[config.mk]
export PLATFORM = ihp-sg13g2
export DESIGN_NAME = conflict_table
export DESIGN_NICKNAME = d
export VERILOG_FILES = /design/src/rtl/conflict_table.sv
export SDC_FILE = /design/constraint.sdc
export NUM_CORES = 2
export LEC_CHECK = 0
export ABC_CLOCK_PERIOD_IN_PS = 16700
export BUFFER_PORTS_ARGS = -buffer_cell sg13g2_buf_2
export CORE_UTILIZATION = 52
export CTS_BUF_LIST = sg13g2_buf_2
export DETAILED_ROUTE_END_ITERATION = 10
export PLACE_DENSITY_LB_ADDON = 0.05
export SLEW_MARGIN = 20
export SYNTH_ARGS = -nofsm -noshare
export SYNTH_HDL_FRONTEND = slang
export SYNTH_SLANG_ARGS = --single-unit
[constraint.sdc]
create_clock -name clk -period 16.7 [get_ports clk]
set_clock_uncertainty 0.1 [all_clocks]
set_input_delay 0 -clock clk [delete_from_list [all_inputs] [get_ports clk]]
set_output_delay 0 -clock clk [all_outputs]
set_load 0.03 [all_outputs]
[src/rtl/conflict_table.sv]
// conflict_table: small fully-associative table that maps string keys to
// {hash, map} code pairs.
//
// Lookup is combinational. A write either updates the codes of an entry that
// already holds the key, or fills the lowest free entry. Entries are freed
// only by reset.
//
// Ports
//   clk       rising-edge clock
//   rst       asynchronous active-high reset; clears the whole table
//   cs        chip select; gates both lookup and write
//   we        write enable (qualified by cs)
//   data      search key, and the key stored on a write
//   hash_in   hash code stored on a write
//   map_in    map code stored on a write
//   match     key hit (cs and a valid entry holds data)
//   hash_out  hash code of the lowest-index hit entry, else 0
//   map_out   map code of the lowest-index hit entry, else 0
//   ct_full   all DEPTH entries are valid
module conflict_table #(
  parameter int unsigned DEPTH      = 8,
  parameter int unsigned DATA_WIDTH = 64,
  parameter int unsigned HASH_WIDTH = 11
) (
  input  logic                  clk,
  input  logic                  rst,
  input  logic                  cs,
  input  logic                  we,
  input  logic [DATA_WIDTH-1:0] data,
  input  logic [HASH_WIDTH-1:0] hash_in,
  input  logic [HASH_WIDTH-1:0] map_in,
  output logic                  match,
  output logic [HASH_WIDTH-1:0] hash_out,
  output logic [HASH_WIDTH-1:0] map_out,
  output logic                  ct_full
);

  localparam int unsigned CW = $clog2(DEPTH + 1);
  localparam int unsigned IW = $clog2(DEPTH);

  logic                  valid_q [DEPTH];
  logic [DATA_WIDTH-1:0] key_q   [DEPTH];
  logic [HASH_WIDTH-1:0] hash_q  [DEPTH];
  logic [HASH_WIDTH-1:0] map_q   [DEPTH];
  logic [CW-1:0]         count_q;

  logic          hit_any;
  logic [IW-1:0] hit_idx;
  logic          free_any;
  logic [IW-1:0] free_idx;

  // Priority search from index 0 upward: the first hit and the first free
  // slot win.
  always_comb begin
    hit_any  = 1'b0;
    hit_idx  = '0;
    free_any = 1'b0;
    free_idx = '0;
    for (int unsigned i = 0; i < DEPTH; i++) begin
      if (!hit_any && valid_q[i] && (key_q[i] == data)) begin
        hit_any = 1'b1;
        hit_idx = IW'(i);
      end
      if (!free_any && !valid_q[i]) begin
        free_any = 1'b1;
        free_idx = IW'(i);
      end
    end
  end

  assign match    = cs & hit_any;
  assign hash_out = match ? hash_q[hit_idx] : '0;
  assign map_out  = match ? map_q[hit_idx]  : '0;
  assign ct_full  = (count_q == CW'(DEPTH));

  always_ff @(posedge clk or posedge rst) begin
    if (rst) begin
      for (int unsigned i = 0; i < DEPTH; i++) begin
        valid_q[i] <= 1'b0;
        key_q[i]   <= '0;
        hash_q[i]  <= '0;
        map_q[i]   <= '0;
      end
      count_q <= '0;
    end else if (cs && we) begin
      if (hit_any) begin
        // Existing key: refresh codes in place, no allocation.
        hash_q[hit_idx] <= hash_in;
        map_q[hit_idx]  <= map_in;
      end else if (free_any) begin
        // A free slot exists exactly when the table is not full.
        valid_q[free_idx] <= 1'b1;
        key_q[free_idx]   <= data;
        hash_q[free_idx]  <= hash_in;
        map_q[free_idx]   <= map_in;
        count_q           <= count_q + CW'(1);
      end
    end
  end

endmodule

* Word-level counts from Yosys, hierarchy flattened
Cells that the tools add are included.
W data, S select, Z words.
** Cells by class
- Add/subtract/negate cells :: 1
- Order comparisons :: 4
- Equal/unequal tests :: 9
- Muxes and demuxes :: 55
- Bitwise operators :: 5
- Reductions and logical operators :: 48
** Operators by type and width (count)
- $bwmux W512 :: 1
- $eq A64 B64 Y1 :: 8
- $bwmux W88 :: 4
- $mux W88 :: 4
- $demux W64 S3 :: 1
- $mux W11 :: 8
- $bmux W11 S3 :: 2
- $demux W11 S3 :: 2
- $mux W64 :: 1
- $mux W3 :: 12
- $logic_and A1 B1 Y1 :: 25
- $logic_not A1 Y1 :: 20
- $mux W1 :: 19
- $ge A4 B4 Y1 const B :: 2
- $lt A4 B1 Y1 const B :: 2
- $not A3 Y4 :: 2
- $or A8 B8 Y8 :: 1
- $add A4 B1 Y4 const B :: 1
- $eq A4 B4 Y1 const B :: 1
- $demux W1 S3 :: 1
- $reduce_and A3 Y1 :: 1
- $reduce_and A2 Y1 :: 1
- $reduce_bool A2 Y1 :: 1
- $and A1 B1 Y1 :: 1
- $not A1 Y1 :: 1
** Word-level totals
- Bits in registers :: 700
- Input port bits :: 90
- Output and inout bits :: 24
- Logic and storage cells :: 155

* Depth between registers and ports, before layout
- Word-level depth :: 38
- Gate-level depth with buffers :: 18
- Depth with buffers taken out :: 10

* Least setup slack after synthesis
No wires, ideal clock.
- Kind :: reg2reg
- Start :: register key_q[133] (netlist name)
- End :: register hash_q[77] (netlist name)
- Setup time :: 118 ps
- Arrival time :: 1745 ps
- Data required time :: 16482 ps
- Setup slack :: 14737 ps
- Stages on the path, launching flop included :: 16
- Path buffers :: 5
- Clock period less this slack :: 1963 ps
- Cells stage by stage :: dfrbpq_1 > xnor2_1 > nand4_1 > or4_1 > nor4_2 > a22oi_1 > buf_4 > and2_1 > buf_4 > nand3_1 > o21ai_1 > buf_4 > or4_1 > buf_8 > buf_16 > mux2_1
** Between the ends
- Cells in the longest elaborated chain, start to end :: 18
- Elaborated cells between the ends (all ways) :: 24
- Those cells by class :: 2 x order compare; 1 x eq/ne; 10 x mux; 1 x bitwise; 10 x reduce/logical
** RTL lines
- start, declared :: RTL line 42 : logic [DATA_WIDTH-1:0] key_q [DEPTH];
- start signal, assigned by index :: RTL line 93 : key_q[free_idx] <= data;
- $eq A64 B64 Y1 (*) :: RTL line 60 : if (!hit_any && valid_q[i] && (key_q[i] == data)) begin
- $logic_and A1 B1 Y1 (*) :: RTL line 60
- $mux W1 :: RTL line 60
- $logic_not A1 Y1 :: RTL line 60
- $logic_and A1 B1 Y1 (2 in a row) :: RTL line 60
- $mux W1 :: RTL line 60
- $logic_not A1 Y1 :: RTL line 60
- $logic_and A1 B1 Y1 (2 in a row) :: RTL line 60
- $mux W3 :: RTL line 60
- $not A3 Y4 (not written as such) :: RTL line 88 : hash_q[hit_idx] <= hash_in;
- $ge A4 B4 Y1 (not written as such) / $lt A4 B1 Y1 (equally long branches) :: RTL line 88
- $logic_and A1 B1 Y1 (not written as such) :: RTL line 88
- $mux W11 (not written as such) :: RTL line 88
- $demux W11 S3 :: RTL line 88
- $bwmux W88 :: RTL line 88
- $mux W88 :: RTL line 86 : if (hit_any) begin
- end signal, assigned by index :: RTL line 88
- end signal, assigned by index :: RTL line 94 : hash_q[free_idx] <= hash_in;
- end, declared :: RTL line 43 : logic [HASH_WIDTH-1:0] hash_q [DEPTH];
Mark *: on every way between the ends. The rest lies on a longest branch, timed or not.
A chain may end at the register's enable or synchronous reset.

* Worst setup path after layout
- Start :: input data[18]
- End :: output map_out[4]
** Between the ends
- Cells in the longest elaborated chain, start to end :: 36
- Elaborated cells between the ends (all ways) :: 51
- Those cells by class :: 8 x eq/ne; 19 x mux; 2 x bitwise; 22 x reduce/logical
** RTL lines
- start, declared :: RTL line 29 : input logic [DATA_WIDTH-1:0] data,
- $eq A64 B64 Y1 :: RTL line 60
- $logic_and A1 B1 Y1 :: RTL line 60
- $mux W1 :: RTL line 60
- $logic_not A1 Y1 :: RTL line 60
- $logic_and A1 B1 Y1 (2 in a row) :: RTL line 60
- $mux W1 :: RTL line 60
- $logic_not A1 Y1 :: RTL line 60
- $logic_and A1 B1 Y1 (2 in a row) :: RTL line 60
- [... 16 more ...]
- $mux W1 :: RTL line 60
- $logic_not A1 Y1 :: RTL line 60
- $logic_and A1 B1 Y1 (2 in a row) :: RTL line 60
- $mux W3 :: RTL line 60
- $not A3 Y4 (not written as such) :: RTL line 73 : assign map_out = match ? map_q[hit_idx] : '0;
- $bmux W11 S3 :: RTL line 73
- $mux W11 (not written as such) (2 in a row) :: RTL line 73
- $mux W11 (*) :: RTL line 73
- end, declared :: RTL line 34 : output logic [HASH_WIDTH-1:0] map_out,
Mark *: on every way between the ends. The rest lies on a longest branch, timed or not. The select of a mux whose other input is x is not followed.

==> impl_metrics.json <==
{
  "status": "finished, violations left",
  "violations": "max-fanout violations",
  "clkPwrFrac_pct": 14.4,
  "holdWs_ps": 116,
  "antenna_found_initial": 1,
  "cts_buffers": 219,
  "yosys.area.top_type": "dfrbpq_1",
  "final_common_cell": "dfrbpq_1",
  "antenna_cells": 0,
  "cts_tree": "done",
  "synth-xor-area-share_pct": 7.02,
  "startpoint_type": "primary input",
  "critPathBufInv": 8,
  "clk_pin_slew_ps": 60,
  "synth_top_area_share_pct": 48.2,
  "hold_path.class": "primary input to flip-flop",
  "cp-startpoint": "data[18]",
  "syn-mean-instance-area_um2": 21.0,
  "sequentialPowerShare_pct": 63.5,
  "wl_um": 181000,
  "die_w_um": 405,
  "ios": 114,
  "criticalPathCategory": "primary input to output port",
  "wl_per_cell_um": 43.7,
  "r2r-start": "key_q[280]",
  "nets": 4116,
  "powerDensity_nw_per_um2": 70.3,
  "drt-initial-drc-count": 1768,
  "final_cell_mix": "700 x dfrbpq_1, 688 x mux2_1, 387 x buf_1",
  "period_share_pct": 30.2,
  "area_growth_pct": 5.56,
  "switching_share_pct": 24.4,
  "wl_metal4_um": 6720,
  "yosys.area_share.simple_pct": 14.7,
  "pwr-share-comb_pct": 22.1,
  "metal2_length_um": 81100,
  "viasPerCell": 6.93,
  "setup.worst_path.end_class": "output port",
  "rsz0062_at_grt": "false",
  "dp_hpwl_um": 136000,
  "grt.overflow.total": 0,
  "syn-cell-area_um2": 71100,
  "syn-num-nets": 3478,
  "first_pass_iters": 5,
  "worstPathRequired_ps": 16600,
  "grt_pass1_vias": 30500,
  "core-area_um2": 135000,
  "timing.fmax_mhz": 198,
  "power.internal_mw": 3.99,
  "final-max-slew-violation-count": 0,
  "dr_total_vias": 28744,
  "finalSetupViolations": 0,
  "post-cts-setup-buffers": 0,
  "synthTopCellsByArea": "dfrbpq_1 48%, mux2_1 18%, buf_8 5.1%, xor2_1 3.7%, xnor2_1 3.4%",
  "path_max_fanout": 8,
  "cts.sinks": 700,
  "numPortBuffers": 113,
  "p_leak_nw": 4210,
  "drv_fanout": 1,
  "final_layout_size_suffix_gt1_share_pct": 9.40,
  "clockBufferDepth": 4,
  "ys_warn_count": 1,
  "cts-root-buf": "buf_2",
  "synth_flop_cell": "dfrbpq_1",
  "grt_max_degree": 17,
  "maxCapViolCount": 0,
  "power.switching_mw": 1.29,
  "ys_ff_latch": 700,
  "ant_nets": 0,
  "peakVddDrop_v": 0.000877,
  "die-area_um2": 164000,
  "critPathTopFamily": "buffers and inverters",
  "htree_levels": 5,
  "synth_cell_types": 38,
  "start_util_pct": 52.5,
  "wl_metal3_um": 93300,
  "hold_viol_final": 0,
  "crit_chain": "dlygate4sd3_1, dlygate4sd3_1, buf_2, dlygate4sd3_1, buf_1, xnor2_1, nand4_1, nor4_1, and4_1, a22oi_1, and2_1, buf_1, nand2b_1, buf_1, mux2_1, a221oi_1, a21o_1, buf_2",
  "hp-start": "data[51]",
  "drc": 0,
  "synth-compound-area-share_pct": 2.68,
  "rows": 97,
  "cp_slowest_cell": "nor4_1",
  "grt_pass1_wl_um": 257000,
  "grtUsageTotal_pct": 14.1,
  "worstMarginPinSlew_ps": 813,
  "fin_tns_setup_ps": 0,
  "synth_comb_area_leader": "multiplexers",
  "syn_inst": 3388,
  "slew-limit-headroom_pct": 67.6,
  "routabilityCongestion": 0.569,
  "tapCellCount": 0,
  "worst_path_largest_cell_delay_ps": 650,
  "die_h_um": 405,
  "clock_latency_ps": 760,
  "cp.arrival_ps": 4950,
  "ys_seq_area_share_pct": 48.2,
  "yosys-mux-area-fraction_pct": 17.6,
  "fin_crit_ps": 5050
}
through the flow:
step / instances / util (%) / worst slack, ps / total power, mW / cell area [um^2]
3_5_place_dp: 3581 / 50.7 / 12480 / 4.47 / 68700
3_3_place_gp: 3581 / 50.7 / 12620 / 4.45 / 68700
2_1_floorplan: 3388 / - / 4660 / 4.28 / 71100
6_report: 4147 / 55.5 / 11650 / 5.28 / 75100
4_1_cts: 4111 / 55.0 / 11770 / 5.22 / 74500
5_1_grt: 4147 / 55.5 / 11550 / 5.47 / 75100
synthesized netlist by cell type (5+ instances only):
| master | number |
|---|---|
| nand3b_1 | 5 |
| nand4_1 | 189 |
| or4_1 | 15 |
| nand2b_1 | 244 |
| mux2_1 | 688 |
| buf_16 | 29 |
| nor4_1 | 142 |
| a21o_1 | 28 |
| and2_1 | 19 |
| nor4_2 | 22 |
| buf_1 | 37 |
| xor2_1 | 179 |
| buf_2 | 40 |
| nand3_1 | 41 |
| nor2b_1 | 153 |
| or2_1 | 29 |
| nor2_1 | 34 |
| and3_1 | 5 |
| and4_1 | 19 |
| nand2_1 | 88 |
| xnor2_1 | 165 |
| buf_4 | 47 |
| buf_8 | 154 |
| o21ai_1 | 78 |
| a221oi_1 | 47 |
| inv_1 | 127 |
| a21oi_1 | 8 |
| dfrbpq_1 | 700 |
| a22oi_1 | 7 |
| nor3_1 | 35 |
what timing repair did:
action                     4_1_cts  5_1_grt
hold endpoints to repair       732       80
resized for setup                0        0
hold buffers                   188       36
setup endpoints to repair        0        0
registers in the layout, indices dropped and copies added (netlist names):
signal,cells
valid_q,8
hash_q,88
key_q,512
count_q,4
map_q,88
tightest hold or removal path: stages:
cell and delay, ps:
dlygate4sd3_1 350, buf_2 70, dlygate4sd3_1 370, mux2_1 90
cell families (layout without fill, tap and decap cells):
| kind of cell | Yosys count | count (layout) |
|---|---|---|
| buffers and inverters | 435 | 1194 |
| xor gates and xnor gates | 344 | 344 |
| muxes | 688 | 688 |
| AOI/OAI and AO/OA | 169 | 169 |
| and+or+nand+nor | 1052 | 1052 |
| DFF | 700 | 700 |
power by group through the flow:
| stage | registers [mW] | logic [mW] | clock network [mW] |
|---|---|---|---|
| finish | 3.35 | 1.17 | 0.758 |
| global route | 3.39 | 1.25 | 0.825 |
| CTS | 3.35 | 1.14 | 0.739 |
| detailed placement | 3.38 | 1.09 | 0 |
| global placement | 3.37 | 1.08 | 0 |
| floorplan | 3.40 | 0.870 | 0 |
routing by layer:
layer,vias to the layer above,global-route usage (%),share of wire [%]
Metal5,-,0,0.14
Metal4,37,0.604,3.7
Metal3,915,26.4,51
Metal2,14081,29.4,45
Metal1,13711,-,-
final timing paths:
path                              end  slack (ps)  cells past startpoint
min                        key_q[435]         120                      4
min reg2reg                count_q[3]         200                      1
min in group asynchronous   key_q[45]         260                      4
max in group asynchronous  key_q[231]       14160                     12
max                        map_out[4]       11650                     18
max reg2reg                key_q[207]       12610                     15
final cells by class:
class	instances	area, um^2
Clock inverter	113	642
Fill cell	7205	60300
Multi-Input combinational cell	2253	29900
Timing Repair Buffer	724	7490
Clock buffer	229	2080
Sequential cell	700	34300
Inverter	128	699
Note: power is estimated with default switching activity, not from simulation.
